File: src/rtl/bus_timer_irq_if.sv
`default_nettype none
// ============================================================================
//  Module      : bus_timer_irq_if
//  Description : Register-bus bundle between the CPU load/store bridge
//                (master) and the bus_timer_irq peripheral (slave). It also
//                carries the timer's interrupt request back to the CPU side.
//                  we    : write strobe, sampled on the clock edge
//                  addr  : word select (byte address bits [3:2])
//                  wdata : write data
//                  rdata : combinational read data for addr
//                  irq   : interrupt request to a HWInt line
//  Revision    : 1.0 - initial release
// ============================================================================
interface bus_timer_irq_if;
    logic        we;
    logic [1:0]  addr;
    logic [31:0] wdata;
    logic [31:0] rdata;
    logic        irq;

    modport master (
        output we,
        output addr,
        output wdata,
        input  rdata,
        input  irq
    );

    modport slave (
        input  we,
        input  addr,
        input  wdata,
        output rdata,
        output irq
    );
endinterface
`default_nettype wire

File: src/rtl/bus_timer_irq.sv
`default_nettype none
// ============================================================================
//  Module      : bus_timer_irq
//  Description : Memory-mapped programmable down-counter that raises an
//                interrupt request on expiry. Software programs it through
//                bridge loads/stores.
//                Register map (word address):
//                  0 CTRL   [0] EN, [2:1] MODE (00/1x one-shot, 01 reload),
//                           [3] IM (irq mask enable). Upper bits read 0.
//                           Any write also acknowledges (clears) the flag.
//                  1 PRESET reload value
//                  2 COUNT  current count, read-only
//                  3 reserved, reads 0
//                Ports:
//                  clk   : clock, rising edge
//                  reset : synchronous, active-high
//                  bus   : slave side of bus_timer_irq_if (we, addr, wdata,
//                          rdata, irq)
//  Revision    : 1.0 - initial release
// ============================================================================
module bus_timer_irq #(
    parameter logic [31:0] PRESET_RST = 32'd0,
    parameter int          CNT_W      = 32
) (
    input  wire logic         clk,
    input  wire logic         reset,
    bus_timer_irq_if.slave    bus
);

    // ------------------------------------------------------------------------
    // Register map constants
    // ------------------------------------------------------------------------
    localparam logic [1:0] ADDR_CTRL   = 2'd0;
    localparam logic [1:0] ADDR_PRESET = 2'd1;
    localparam logic [1:0] ADDR_COUNT  = 2'd2;

    localparam int CTRL_EN = 0;
    localparam int CTRL_IM = 3;

    localparam logic [1:0] MODE_RELOAD = 2'b01;

    // ------------------------------------------------------------------------
    // FSM encoding
    // ------------------------------------------------------------------------
    typedef enum logic [1:0] {
        S_IDLE = 2'd0,
        S_LOAD = 2'd1,
        S_CNT  = 2'd2,
        S_INT  = 2'd3
    } state_t;

    // ------------------------------------------------------------------------
    // State registers and their next-state values
    // ------------------------------------------------------------------------
    state_t             state_q, state_d;
    logic [3:0]         ctrl_q,  ctrl_d;
    logic [CNT_W-1:0]   preset_q, preset_d;
    logic [CNT_W-1:0]   count_q, count_d;
    logic               flag_q,  flag_d;

    // ------------------------------------------------------------------------
    // Bus write decode
    // ------------------------------------------------------------------------
    logic w_ctrl_wr;
    logic w_preset_wr;
    logic w_en;
    logic w_reload_mode;
    logic w_count_zero;

    assign w_ctrl_wr     = bus.we && (bus.addr == ADDR_CTRL);
    assign w_preset_wr   = bus.we && (bus.addr == ADDR_PRESET);
    assign w_en          = ctrl_q[CTRL_EN];
    // MODE 1x behaves exactly like one-shot, so only 01 selects reload.
    assign w_reload_mode = (ctrl_q[2:1] == MODE_RELOAD);
    assign w_count_zero  = (count_q == '0);

    // ------------------------------------------------------------------------
    // Sequential state
    // ------------------------------------------------------------------------
    always_ff @(posedge clk) begin
        if (reset) begin
            state_q  <= S_IDLE;
            ctrl_q   <= 4'd0;
            preset_q <= PRESET_RST[CNT_W-1:0];
            count_q  <= '0;
            flag_q   <= 1'b0;
        end else begin
            state_q  <= state_d;
            ctrl_q   <= ctrl_d;
            preset_q <= preset_d;
            count_q  <= count_d;
            flag_q   <= flag_d;
        end
    end

    // ------------------------------------------------------------------------
    // Next-state logic. The FSM updates are computed first; bus writes are
    // applied afterwards so that a software CTRL write always wins over a
    // same-cycle EN clear or flag set from the FSM.
    // ------------------------------------------------------------------------
    always_comb begin
        state_d  = state_q;
        ctrl_d   = ctrl_q;
        preset_d = preset_q;
        count_d  = count_q;
        flag_d   = flag_q;

        case (state_q)
            S_IDLE: begin
                if (w_en) begin
                    state_d = S_LOAD;
                    flag_d  = 1'b0;
                end
            end

            // EN is deliberately not sampled here; a disable seen in CNT
            // returns to IDLE one cycle later.
            S_LOAD: begin
                count_d = preset_q;
                state_d = S_CNT;
            end

            S_CNT: begin
                if (!w_en) begin
                    state_d = S_IDLE;
                end else if (w_count_zero) begin
                    state_d = S_INT;
                    flag_d  = 1'b1;
                end else begin
                    // Only reached with COUNT != 0, so the counter never wraps.
                    count_d = count_q - CNT_W'(1);
                end
            end

            S_INT: begin
                state_d = S_IDLE;
                if (w_reload_mode) begin
                    // EN stays set, so IDLE immediately re-enters LOAD.
                    flag_d = 1'b0;
                end else begin
                    // One-shot: stop and keep the flag until software acks.
                    ctrl_d[CTRL_EN] = 1'b0;
                end
            end

            default: begin
                state_d = S_IDLE;
            end
        endcase

        if (w_ctrl_wr) begin
            ctrl_d = bus.wdata[3:0];
            flag_d = 1'b0;
        end

        if (w_preset_wr) begin
            preset_d = bus.wdata[CNT_W-1:0];
        end
    end

    // ------------------------------------------------------------------------
    // Read mux (no read side effects) and interrupt output
    // ------------------------------------------------------------------------
    always_comb begin
        bus.rdata = 32'd0;
        case (bus.addr)
            ADDR_CTRL:   bus.rdata = {28'd0, ctrl_q};
            ADDR_PRESET: bus.rdata = 32'(preset_q);
            ADDR_COUNT:  bus.rdata = 32'(count_q);
            default:     bus.rdata = 32'd0;
        endcase
    end

    // Masking with IM hides the request without losing the pending flag.
    assign bus.irq = ctrl_q[CTRL_IM] & flag_q;

endmodule
`default_nettype wire
File: src/flat_wrapper.sv
// flat-port wrapper written by rule: the top's interface ports become plain ports
module bus_timer_irq_flat 
#(
    parameter logic [31:0] PRESET_RST = 32'd0,
    parameter int          CNT_W      = 32
)
  (clk, reset, bus_we, bus_addr, bus_wdata, bus_rdata, bus_irq);
  bus_timer_irq_if bus_i ();
  input  wire logic clk;
  input  wire logic reset;
  input wire logic [$bits(bus_i.we)-1:0] bus_we;
  input wire logic [$bits(bus_i.addr)-1:0] bus_addr;
  input wire logic [$bits(bus_i.wdata)-1:0] bus_wdata;
  output wire logic [$bits(bus_i.rdata)-1:0] bus_rdata;
  output wire logic [$bits(bus_i.irq)-1:0] bus_irq;
  assign bus_i.we = bus_we;
  assign bus_i.addr = bus_addr;
  assign bus_i.wdata = bus_wdata;
  assign bus_rdata = bus_i.rdata;
  assign bus_irq = bus_i.irq;
  bus_timer_irq #(.PRESET_RST(PRESET_RST), .CNT_W(CNT_W)) u_core (.clk(clk), .reset(reset), .bus(bus_i));
endmodule
File: config.mk
export PLATFORM = asap7
export DESIGN_NAME = bus_timer_irq_flat
export DESIGN_NICKNAME = d
export VERILOG_FILES = /design/src/rtl/bus_timer_irq_if.sv /design/src/rtl/bus_timer_irq.sv /design/src/flat_wrapper.sv
export SDC_FILE = /design/constraint.sdc
export NUM_CORES = 1
export LEC_CHECK = 0
export ABC_AREA = 1
export BUFFER_PORTS_ARGS = -buffer_cell BUFx3_ASAP7_75t_R
export CAP_MARGIN = 25
export CORE_MARGIN = 0.5
export CORE_UTILIZATION = 50
export CORNER = TC
export DETAILED_ROUTE_END_ITERATION = 8
export PLACE_DENSITY = 0.72
export SYNTH_ARGS = -nofsm -noshare
export SYNTH_HDL_FRONTEND = slang
export SYNTH_SLANG_ARGS = --single-unit
export TNS_END_PERCENT = 20
File: constraint.sdc
# times in ps, capacitances in fF
create_clock -name clk -period 376 [get_ports clk]
set_clock_uncertainty 10 [all_clocks]
set_input_delay 0 -clock clk [delete_from_list [all_inputs] [get_ports clk]]
set_output_delay 0 -clock clk [all_outputs]
set_load 10 [all_outputs]
======== After elaboration in Yosys (flattened, before gate mapping) ========
Cells that the tools add are included.
operators by class
  muxes and demuxes ....................... 16
  equality and inequality tests ........... 13
  reduce and logical (&&, ||, !) cells .... 13
  add/sub/neg operators ................... 1
  bitwise operators ....................... 1
operator list
  cell                     count
  $pmux W32 S3             1
  $mux W32                 2
  $pmux W32 S2             1
  $logic_not A32 Y1        1
  $sub A32 B1 Y32 const B  1
  $ne A2 B1 Y1 const B     5
  $pmux W2 S4              1
  $mux W1                  7
  $eq A2 B1 Y1 const B     3
  $eq A2 B2 Y1 const B     3
  $mux W2                  3
  $reduce_and A5 Y1        1
  $logic_not A2 Y1         2
  $reduce_and A2 Y1        2
  $reduce_bool A2 Y1       2
  $ne A3 B3 Y1 const B     1
  $pmux W1 S3              1
  $reduce_and A3 Y1        1
  $reduce_bool A3 Y1       1
  $logic_and A1 B1 Y1      2
  $ne A2 B2 Y1 const B     1
  $reduce_or A2 Y1         1
  $and A1 B1 Y1            1
storage, ports and cells
  output and inout bits ................... 33
  word-level logic and storage cells ...... 50
  input port bits ......................... 37
  flip-flop bits (word level) ............. 71

======== Longest topological paths before layout ========
Gate-level depths: netlist of run 1.
  depth in word-level cells ............... 4
  gate-level depth with buffers ........... 11

======== Worst setup path after synthesis of run 1 ========
Ideal clock, no wire load.
  path type ............................... flip-flop to flip-flop
  start point ............................. register u_core.count_q[0]
  end point ............................... register u_core.count_q[20]
  setup slack ............................. 36.6 ps
  cell stages (with the launch flop) ...... 11
  required time ........................... 345.2 ps
  setup time .............................. 20.8 ps
  clock period less this slack ............ 339.4 ps
  arrival time ............................ 308.5 ps
  path buffers ............................ 1
  cells stage by stage .................... DFFHQNx1 -> NAND2x2 -> NOR2x2 -> NAND2x2 -> NOR2x2 -> INVx3 -> OAI21x1 -> NAND2x2 -> BUFx12f -> OAI21x1 -> AOI21x1
on the way
  cells in the longest elaborated chain, start to end .. 4
  elaborated cells on any way between the ends .. 7
  those cells by class .................... add/sub: 1; eq/ne: 1; mux: 3; reduce/logical: 2
RTL lines
  item                      RTL line              text
  start: declaration        bus_timer_irq.sv:58   logic [CNT_W-1:0] count_q, count_d;
  start signal: assignment  bus_timer_irq.sv:91   count_q <= count_d;
  $sub A32 B1 Y32           bus_timer_irq.sv:131  count_d = count_q - CNT_W'(1);
  $mux W32                  bus_timer_irq.sv:126  end else if (w_count_zero) begin
  $mux W32                  bus_timer_irq.sv:124  if (!w_en) begin
  $pmux W32 S2              bus_timer_irq.sv:108  case (state_q)
Several ways; a longest one is shown, not always the timed one. The select of a mux whose other input is x is not followed.
A chain may end at the register's enable or synchronous reset.

======== Worst setup path in the final report of run 1 ========
  start point ............................. register u_core.count_q[0]
  end point ............................... register u_core.count_q[16]
The elaborated chain is that of the path after synthesis.

==> summary.md, run 1 <==
| Metric | Value |
|---|---|
| Status | `finished, final reports clean` |
| Synthesized flop and latch total | `71` |
| M3 routed WL | `899 um` |
| Largest net degree at the start of global routing | `38` |
| All-layer global routing usage | `12.49%` |
| Finish-stage setup viols | `0` |
| HP Class | `primary input to register` |
| Detailed placement HPWL | `1260 um` |
| Sequential area share after synthesis | `27.49%` |
| Root Buffer | `BUFx4` |
| Count of input and output buffers | `69` |
| Peak supply drop | `2.311 mV` |
| CP max FO | `17` |
| Top-area cell type share of the netlist area | `27.49%` |
| Syn Nets | `697` |
| Site Rows | `45` |
| Hold path endpoint | `u_core.preset_q[5]$_SDFFE_PP0P_` |
| Final Wtd Congestion | `0.5792` |
| Io pins | `70` |
| Main synth FF type | `DFFHQNx1` |
| CP required | `425 ps` |
| Post-layout instance area | `89.36 um2` |
| Clock transition at path regs | `25 ps` |
| Most frequent cell after synthesis | `NAND2x1` |
| Placed cell area | `82.20 um2` |
| DRT iter0 DRCs | `114` |
| Hold depth | `5` |
| WP data arrival | `411 ps` |
| Vias in the first global route | `6115` |
| CP Class | `register to register` |
| Critical Path End Type | `register` |
| Hold Startpoint | `bus_wdata[5]` |
| Number of max-cap violations | `0` |
| DR pass1 iterations | `4` |
| M4 WL post-DR | `168 um` |
| Routed wire length | `1748 um` |
| Share of cells above drive strength 1 | `31.74%` |
| Initial Util | `50.80%` |
| Rel. slew slack | `26.03%` |
| Slew @ Worst Pin | `236.7 ps` |
| Netlist Area Pre-Place | `75.32 um2` |
| Multi-input gate area | `47.12 um2` |
| Worst Reg-to-Reg Cells | `9` |
| WL M2 | `636 um` |
| Power Dens Cells | `6376 mW/mm2` |
| Overall power | `0.5697 mW` |
| Setup tns final | `0 ps` |
| Cell taking the most area after synthesis | `DFFHQNx1` |
| DIE WIDTH | `13.27 um` |
| R2R Setup Slk | `14 ps` |
| Die ar. | `176.2 um2` |
| Worst r2r src | `u_core.count_q[0]$_SDFFE_PP0P_` |
| Inserted Diodes | `0` |
| Register Area | `20.70 um2` |
| Ranking of synthesized cells by area | `DFFHQNx1 (27%), NAND2x1 (11%), NOR2x1 (9.4%), AOI21x1 (6.5%), OAI21x1 (6.0%)` |
| Synth cell types | `28` |
| Core area | `148.3 um2` |
| FFs w/ async S/R, synth | `0%` |
| Synth Area per Inst | `0.1141 um2` |
| Fillers | `811` |
| Nets | `826` |
| Post-layout min period | `362.3 ps` |
| Fin crit share | `96.36%` |
| Worst-Skew Late Latency | `66 ps` |
| Hold slack | `3.691 ps` |
| DR vias | `6313` |
| Fin. max-slew vios | `0` |
| Routed WL per cell | `1.977 um` |
| TritonCTS clock tree | `done` |
| RSZ-0062 raised after global routing | `no` |
| Post-synth top cells | `NAND2x1 (96), INVx1 (95), NOR2x1 (81), DFFHQNx1 (71), AOI21x1 (42)` |
| Synth-to-layout area growth | `18.64%` |
| CTS Sinks | `71` |
| GRT Residual Overflow | `0` |
| First-pass GRT wire length | `2826 um` |
| Drt via density | `7.141` |
| Cells after synthesis | `660` |
| Leak | `84.02 nW` |
| Synth warnings | `1` |
| RR Endpoint | `u_core.count_q[16]$_SDFFE_PP0P_` |
| Num CTS Buffers | `9` |
| Worst-case clock buffer depth | `2` |
| DRC viols | `0` |
| H-tree levels | `3` |
| Antenna-violating nets left | `0` |
| Final hold vios | `0` |
| Startpoint Class | `register` |
| FMAX | `2.760 GHz` |
| DIE HEIGHT | `13.27 um` |
[through the flow]
stage	worst slack (ps)	std cells	utilization [%]
after floorplan	36.65	660	-
after global placement	27.14	793	55.44
after detailed placement	18.56	793	55.44
after CTS	17.97	884	60.27
after global routing	4.012	884	60.27
final	13.68	884	60.27
[power by group]
part	switching (mW)	internal, mW	total (mW)
sequential	0.00632	0.233	0.240
combinational	0.104	0.0704	0.174
clock	0.0807	0.0750	0.156
[routing by layer]
layer	global-route usage, %	vias to the layer above	share of wire, %
M3	27.25	402	51
M5	2.903	0	2.6
M1	-	2456	-
M2	27.18	3387	36
M7	0	-	0
M4	2.738	68	9.6
M6	0	0	0
[worst max-delay path by stage]
stage	startpoint	endpoint	slack [ps]	cells past startpoint
floorplan	u_core.count_q[0]$_SDFFE_PP0P_	u_core.count_q[20]$_SDFFE_PP0P_	37	10
detailed placement	u_core.count_q[0]$_SDFFE_PP0P_	u_core.count_q[9]$_SDFFE_PP0P_	19	9
global placement	u_core.count_q[0]$_SDFFE_PP0P_	u_core.count_q[9]$_SDFFE_PP0P_	27	9
finish	u_core.count_q[0]$_SDFFE_PP0P_	u_core.count_q[16]$_SDFFE_PP0P_	14	9
global route	u_core.count_q[0]$_SDFFE_PP0P_	u_core.count_q[14]$_SDFFE_PP0P_	4	9
CTS	u_core.count_q[0]$_SDFFE_PP0P_	u_core.count_q[9]$_SDFFE_PP0P_	18	9
[final cells by class]
cell class	count	share of cell area (%)
Timing Repair Buffer	159	14.54
Tap cell	90	2.937
Multi-Input combinational cell	452	52.73
Clock buffer	14	1.729
Inverter	96	4.732
Sequential cell	71	23.17
Clock inverter	2	0.1632
[cell families (layout without fill, tap and decap cells)]
kind of cell              after synthesis  after routing  share of synthesized area [%]
and+or+nand+nor                       265            265                          33.41
AOI/OAI and AO/OA                     181            181                          27.87
buffers and inverters                 137            271                          9.950
DFF                                    71             71                          27.49
xor gates and xnor gates                6              6                          1.278
[what timing repair did]
item	4_1_cts	5_1_grt
resized for setup	0	0
hold endpoints to repair	59	0
setup buffers	0	0
hold buffers	75	0
[critical path: stages, from the launching register on]
cell and delay [ps]:
DFFHQNx1 76, NAND2x2 38, NOR2x2 29, NAND2x2 30, NOR2x2 29, INVx3 16, OAI21x1 17, NAND2x2 51
AND3x1 42, NOR2x1 11
[layout by cell type (no fill, tap or decap), types with 2 or more instances in the layout]
cell      instances
AND2x2           18
BUFx4             9
NAND2x1          96
INVx1            95
OAI21x1          39
NOR2x2            3
BUFx10            2
XOR2x2            5
AO221x1           4
INVx3             3
NAND2x2           4
OA211x2          34
NOR3x1            3
AOI21x1          42
AO22x1           29
DFFHQNx1         71
AO21x1           19
OA21x2           11
BUFx3            81
OR4x1            32
AND3x1           15
BUFx2            78
BUFx6f            3
NOR2x1           81
NAND3x1          12
[state kept, by name, indices dropped and copies added, names as in the netlist]
register,cells
u_core.count_q,32
u_core.ctrl_q,4
u_core.flag_q,1
u_core.preset_q,32
u_core.state_q,2
Power figures use the tool's default switching activity.
==> run 2, diff against run 1 <==
BUFFER_PORTS_ARGS = default   (was -buffer_cell BUFx3_ASAP7_75t_R)
DONT_BUFFER_PORTS = 1   (was default)
PLACE_DENSITY = 0.68   (was 0.72)
==> run 2 against run 1 <==
Against the previous run:
- non-clock buffer count grew 4
- critical path depth grew 1
- sequential power is essentially flat
- sequential cell count is the same
- global-route usage shrank 0.084 points
- setup slack lost 0.52 ps
- design area is the same
- core utilization is the same
- hold slack gained 0.29 ps
- critical path type unchanged
- critical endpoint is now u_core.count_q[25]$_SDFFE_PP0P_
==> summary.md, run 2 (synthesis gave the netlist of run 1 again) <==
| Metric | Value |
|---|---|
| H-tree levels | `3` |
| Rel. slew slack | `30.34%` |
| Hold depth | `4` |
| Io pins | `70` |
| FMAX | `2.756 GHz` |
| Multi-input gate area | `47.12 um2` |
| Synth-to-layout area growth | `18.64%` |
| Nets | `830` |
| Finish-stage setup viols | `0` |
| First-pass GRT wire length | `2806 um` |
| Status | `finished, final reports clean` |
| Antenna-violating nets left | `0` |
| Hold slack | `3.983 ps` |
| Worst Reg-to-Reg Cells | `10` |
| Clock transition at path regs | `24 ps` |
| CP Class | `register to register` |
| Overall power | `0.5854 mW` |
| Final Worst Setup Slack | `13.16 ps` |
| Routed WL per cell | `1.954 um` |
| Share of cells above drive strength 1 | `32.21%` |
| Num CTS Buffers | `9` |
| Count of input and output buffers | `0` |
| DR vias | `6276` |
| Post-layout instance area | `89.36 um2` |
| GRT Residual Overflow | `0` |
| Final Wtd Congestion | `0.5773` |
| Slew @ Worst Pin | `222.9 ps` |
| Fin crit share | `96.50%` |
| Detailed placement HPWL | `1234 um` |
| Routed wire length | `1735 um` |
| Startpoint Class | `register` |
| Die ar. | `176.2 um2` |
| DRT iter0 DRCs | `145` |
| Worst-Skew Late Latency | `64 ps` |
| DIE HEIGHT | `13.27 um` |
| Root Buffer | `BUFx4` |
| Placed cell area | `78.82 um2` |
| Drt via density | `7.068` |
| End-of-flow core utilization | `60.27%` |
| Register Area | `20.72 um2` |
| CP required | `427 ps` |
| Final hold vios | `0` |
| Critical Path End Type | `register` |
| Post-layout min period | `362.8 ps` |
| Fin. max-slew vios | `0` |
| Core area | `148.3 um2` |
| Site Rows | `45` |
| Power Dens Cells | `6551 mW/mm2` |
| Largest regs | `u_core.count_q (32), u_core.preset_q (32), u_core.ctrl_q (4)` |
| Largest net degree at the start of global routing | `52` |
| CP max FO | `10` |
| Commonest non-fill, non-tap cell in the layout | `BUFx2` |
| HP Class | `primary input to register` |
| Setup WS pre-CTS | `17.35 ps` |
| Vias in the first global route | `6022` |
| All-layer global routing usage | `12.41%` |
| CTS Sinks | `71` |
| Most frequent cells in the layout | `BUFx2 (118), NAND2x1 (96), INVx1 (95)` |
| DR pass1 iterations | `5` |
| TritonCTS clock tree | `done` |
| Peak supply drop | `1.955 mV` |
| DRC viols | `0` |
| Number of max-cap violations | `0` |
| Worst-case clock buffer depth | `2` |
| DIE WIDTH | `13.27 um` |
| WP data arrival | `414 ps` |
| Initial Util | `50.80%` |
| Inserted Diodes | `0` |
| Fillers | `813` |
| Leak | `86.59 nW` |
run 2: cell type report:
type                            instances  area share [%]
Inverter                               96           4.732
Clock buffer                           15           2.121
Clock inverter                          1         0.08158
Tap cell                               90           2.937
Multi-Input combinational cell        452           52.73
Timing Repair Buffer                  163           14.21
Sequential cell                        71           23.18
run 2: path summary, 6_finish.rpt:
check	from	to	slack, ps
hold reg to reg	u_core.count_q[0]$_SDFFE_PP0P_	u_core.count_q[0]$_SDFFE_PP0P_	56
hold / removal	reset	u_core.count_q[26]$_SDFFE_PP0P_	4
setup reg to reg	u_core.count_q[0]$_SDFFE_PP0P_	u_core.count_q[25]$_SDFFE_PP0P_	13
setup / recovery	u_core.count_q[0]$_SDFFE_PP0P_	u_core.count_q[25]$_SDFFE_PP0P_	13
run 2: power breakdown:
group	leakage [nW]	internal, mW	switching, mW	total [mW]
Sequential	15.8	0.233	0.00621	0.240
Combinational	68.3	0.0663	0.103	0.169
Clock	2.52	0.0941	0.0826	0.177
run 2: what timing repair did:
action	CTS	global route
gates resized for setup	0	1
hold buffers	115	0
hold endpoints to repair	70	0
setup buffers	0	2
setup endpoints to repair	0	2
run 2: critical path: stages, from the launching register on:
cell	delay, ps
DFFHQNx2	78
NAND2x2	33
NOR2x2	28
NAND2x2	30
NOR2x2	29
AOI21x1	31
NOR2x1	23
BUFx3	38
NAND2x1	19
AOI21x1	13
BUFx2	25
run 2: per-stage QoR:
stage | setup TNS [ps] | cells
3_5_place_dp | 0 | 755
4_1_cts | 0 | 886
3_3_place_gp | 0 | 755
5_1_grt | -0.06642 | 888
6_report | 0 | 888
2_1_floorplan | 0 | 660
run 2: routing by layer:
metal / wire length [um] / GRT usage, % / vias to the layer above / share of wire [%]
M7: 0 / 0 / - / 0
M6: 0 / 0 / 0 / 0
M5: 44 / 3.371 / 0 / 2.5
M4: 145 / 2.177 / 69 / 8.4
M3: 898 / 26.51 / 369 / 52
M2: 647 / 27.74 / 3374 / 37
M1: - / - / 2464 / -
==> run 3, diff against run 2 <==
clock period = 340 ps   (was 376 ps; I/O delays follow)
==> run 3 against run 2 <==
Against the previous run:
- setup slack lost 2.9 ps
- clock-buffer cell count shrank 2
- final cell count grew 2.8%
- non-clock buffer count grew 25
- sequential share of layout area shrank 1.1 points
- combinational power grew 16%
- first-iteration DRC count shrank 27%
- clock power grew 17%
- routed wire length grew 3.9%
- critical endpoint is now u_core.count_q[31]$_SDFFE_PP0P_
- largest cell class unchanged
==> summary.md, run 3 (synthesis gave the netlist of run 1 again) <==
| Metric | Value |
|---|---|
| Hold depth | `3` |
| Root Buffer | `BUFx4` |
| Slew @ Worst Pin | `233.4 ps` |
| Post-layout min period | `329.7 ps` |
| All-layer global routing usage | `12.81%` |
| Commonest non-fill, non-tap cell in the layout | `BUFx2` |
| Count of input and output buffers | `0` |
| CP max stage delay | `64 ps` |
| DIE WIDTH | `13.27 um` |
| Antenna-violating nets left | `0` |
| Worst-case clock buffer depth | `2` |
| Power Dens Cells | `7106 mW/mm2` |
| Fillers | `753` |
| Num CTS Buffers | `9` |
| WP data arrival | `383 ps` |
| Synth-to-layout area growth | `24.45%` |
| Fin. max-slew vios | `0` |
| Worst Reg-to-Reg Cells | `10` |
| Final Worst Setup Slack | `10.27 ps` |
| RSZ-0062 raised after global routing | `no` |
| Number of max-cap violations | `0` |
| Hold path endpoint | `u_core.count_q[17]$_SDFFE_PP0P_` |
| Peak supply drop | `2.185 mV` |
| Most frequent cells in the layout | `BUFx2 (115), NAND2x1 (96), INVx1 (95)` |
| Hold Startpoint | `reset` |
| Clock power frac | `31.0%` |
| Io pins | `70` |
| Core area | `148.3 um2` |
| Startpoint Class | `register` |
| DRC viols | `0` |
| R2R Setup Slk | `10 ps` |
| Worst r2r src | `u_core.count_q[2]$_SDFFE_PP0P_` |
| Initial Util | `50.80%` |
| Setup tns final | `0 ps` |
| Largest net degree at the start of global routing | `52` |
| Detailed placement HPWL | `1281 um` |
| CP max FO | `11` |
| M4 WL post-DR | `173 um` |
| Sw Ratio | `32.90%` |
| Leak | `98.33 nW` |
| Final hold vios | `0` |
| TritonCTS clock tree | `done` |
| CP Class | `register to register` |
| GRT Residual Overflow | `0` |
| Fin crit share | `96.98%` |
| Seq pwr share | `39.5%` |
| CP required | `393 ps` |
| Family with the most delay on the worst path | `simple AND/OR/NAND/NOR gates` |
| First-pass GRT wire length | `2865 um` |
| H-tree levels | `3` |
| Clock transition at path regs | `25 ps` |
| DR vias | `6451` |
| DIE HEIGHT | `13.27 um` |
| NetSw | `0.2192 mW` |
| RR Endpoint | `u_core.count_q[31]$_SDFFE_PP0P_` |
| Worst-Skew Late Latency | `66 ps` |
| Crit path cell chain | `NAND2x2, NOR2x2, NAND2x2, NOR2x2, AOI21x1, NOR2x1, BUFx3, NAND2x1, AOI21x1, BUFx2` |
| Status | `finished, final reports clean` |
| Die ar. | `176.2 um2` |
| Inserted Diodes | `0` |
| Hold slack | `4.998 ps` |
| Drt via density | `7.066` |
| Nets | `855` |
| M3 routed WL | `941 um` |
| Finish-stage setup viols | `0` |
| Largest regs | `u_core.count_q (32), u_core.preset_q (32), u_core.ctrl_q (4)` |
| Share of cells above drive strength 1 | `34.14%` |
| DRT iter0 DRCs | `106` |
| DR pass1 iterations | `4` |
| FMAX | `3.033 GHz` |
| CTS Sinks | `71` |
| WP buf/inv | `2` |
| Rel. slew slack | `27.07%` |
| Setup WS pre-CTS | `10.84 ps` |
| WL M2 | `648 um` |
| Slowest CP cell | `DFFHQNx1` |
| Routed WL per cell | `1.975 um` |
| Vias in the first global route | `6138` |
| Critical Path End Type | `register` |
| Site Rows | `45` |
| Internal power | `0.4468 mW` |
| Final Wtd Congestion | `0.5696` |
| Comb pwr share | `29.5%` |
| Routed wire length | `1803 um` |
| HP Class | `primary input to register` |
## run 3: cell count changes in the layout (fill, tap and decap cells not counted), sizes merged
cell / change
INV: +2
BUF: +23
## run 3: layout make-up
cell class,instances,area [um2],share of cell area (%)
Clock buffer,13,1.881,2.007
Clock inverter,3,0.2187,0.2333
Inverter,96,4.228,4.511
Multi-Input combinational cell,452,47.12,50.27
Sequential cell,71,20.70,22.09
Tap cell,90,2.624,2.800
Timing Repair Buffer,188,16.96,18.09
## run 3: layer usage
metal / part of all wire [%] / global-route usage (%) / vias up
M1: - / - / 2514
M2: 36 / 27.76 / 3466
M3: 52 / 27.58 / 409
M4: 9.6 / 3.478 / 62
M5: 2.2 / 2.856 / 0
M6: 0 / 0 / 0
M7: 0 / 0 / -
## run 3: power by group through the flow
stage          clock (mW)  sequential [mW]  combinational (mW)
6_report            0.207            0.263               0.196
5_1_grt             0.214            0.264               0.204
4_1_cts             0.206            0.263               0.193
3_5_place_dp            0            0.274               0.170
3_3_place_gp            0            0.274               0.168
2_1_floorplan           0            0.275               0.149
## run 3: worst max-delay path by stage
stage	start	end	slack [ps]	cells after the start
CTS	u_core.count_q[2]$_SDFFE_PP0P_	u_core.count_q[31]$_SDFFE_PP0P_	5	10
detailed placement	u_core.count_q[2]$_SDFFE_PP0P_	u_core.count_q[9]$_SDFFE_PP0P_	11	9
global placement	u_core.count_q[2]$_SDFFE_PP0P_	u_core.count_q[3]$_SDFFE_PP0P_	21	9
global route	u_core.count_q[2]$_SDFFE_PP0P_	u_core.count_q[31]$_SDFFE_PP0P_	0.4	11
floorplan	u_core.count_q[0]$_SDFFE_PP0P_	u_core.count_q[20]$_SDFFE_PP0P_	0.6	10
finish	u_core.count_q[2]$_SDFFE_PP0P_	u_core.count_q[31]$_SDFFE_PP0P_	10	10
## run 3: worst reg2reg max path, stage delays in order, from the launching register on
cell      delay [ps]
DFFHQNx1          64
NAND2x2           28
NOR2x2            24
NAND2x2           30
NOR2x2            28
AOI21x1           27
NOR2x1            22
BUFx3             38
NAND2x1           19
AOI21x1           13
BUFx2             26
## run 3: timing repair
| action | CTS | global route |
|---|---|---|
| gates resized for setup | 0 | 1 |
| hold buffers | 115 | 0 |
| setup endpoints to repair | 0 | 5 |
| setup buffers | 0 | 5 |
| hold endpoints to repair | 61 | 0 |
## run 3: per-stage QoR
step | power (mW) | cell area (um2) | util, % | instances
3_3_place_gp | 0.4422 | 82.73 | 55.79 | 777
6_report | 0.6661 | 93.73 | 63.22 | 913
4_1_cts | 0.6631 | 93.21 | 62.86 | 908
2_1_floorplan | 0.4231 | 75.32 | - | 660
5_1_grt | 0.6811 | 93.73 | 63.22 | 913
3_5_place_dp | 0.4443 | 82.73 | 55.79 | 777
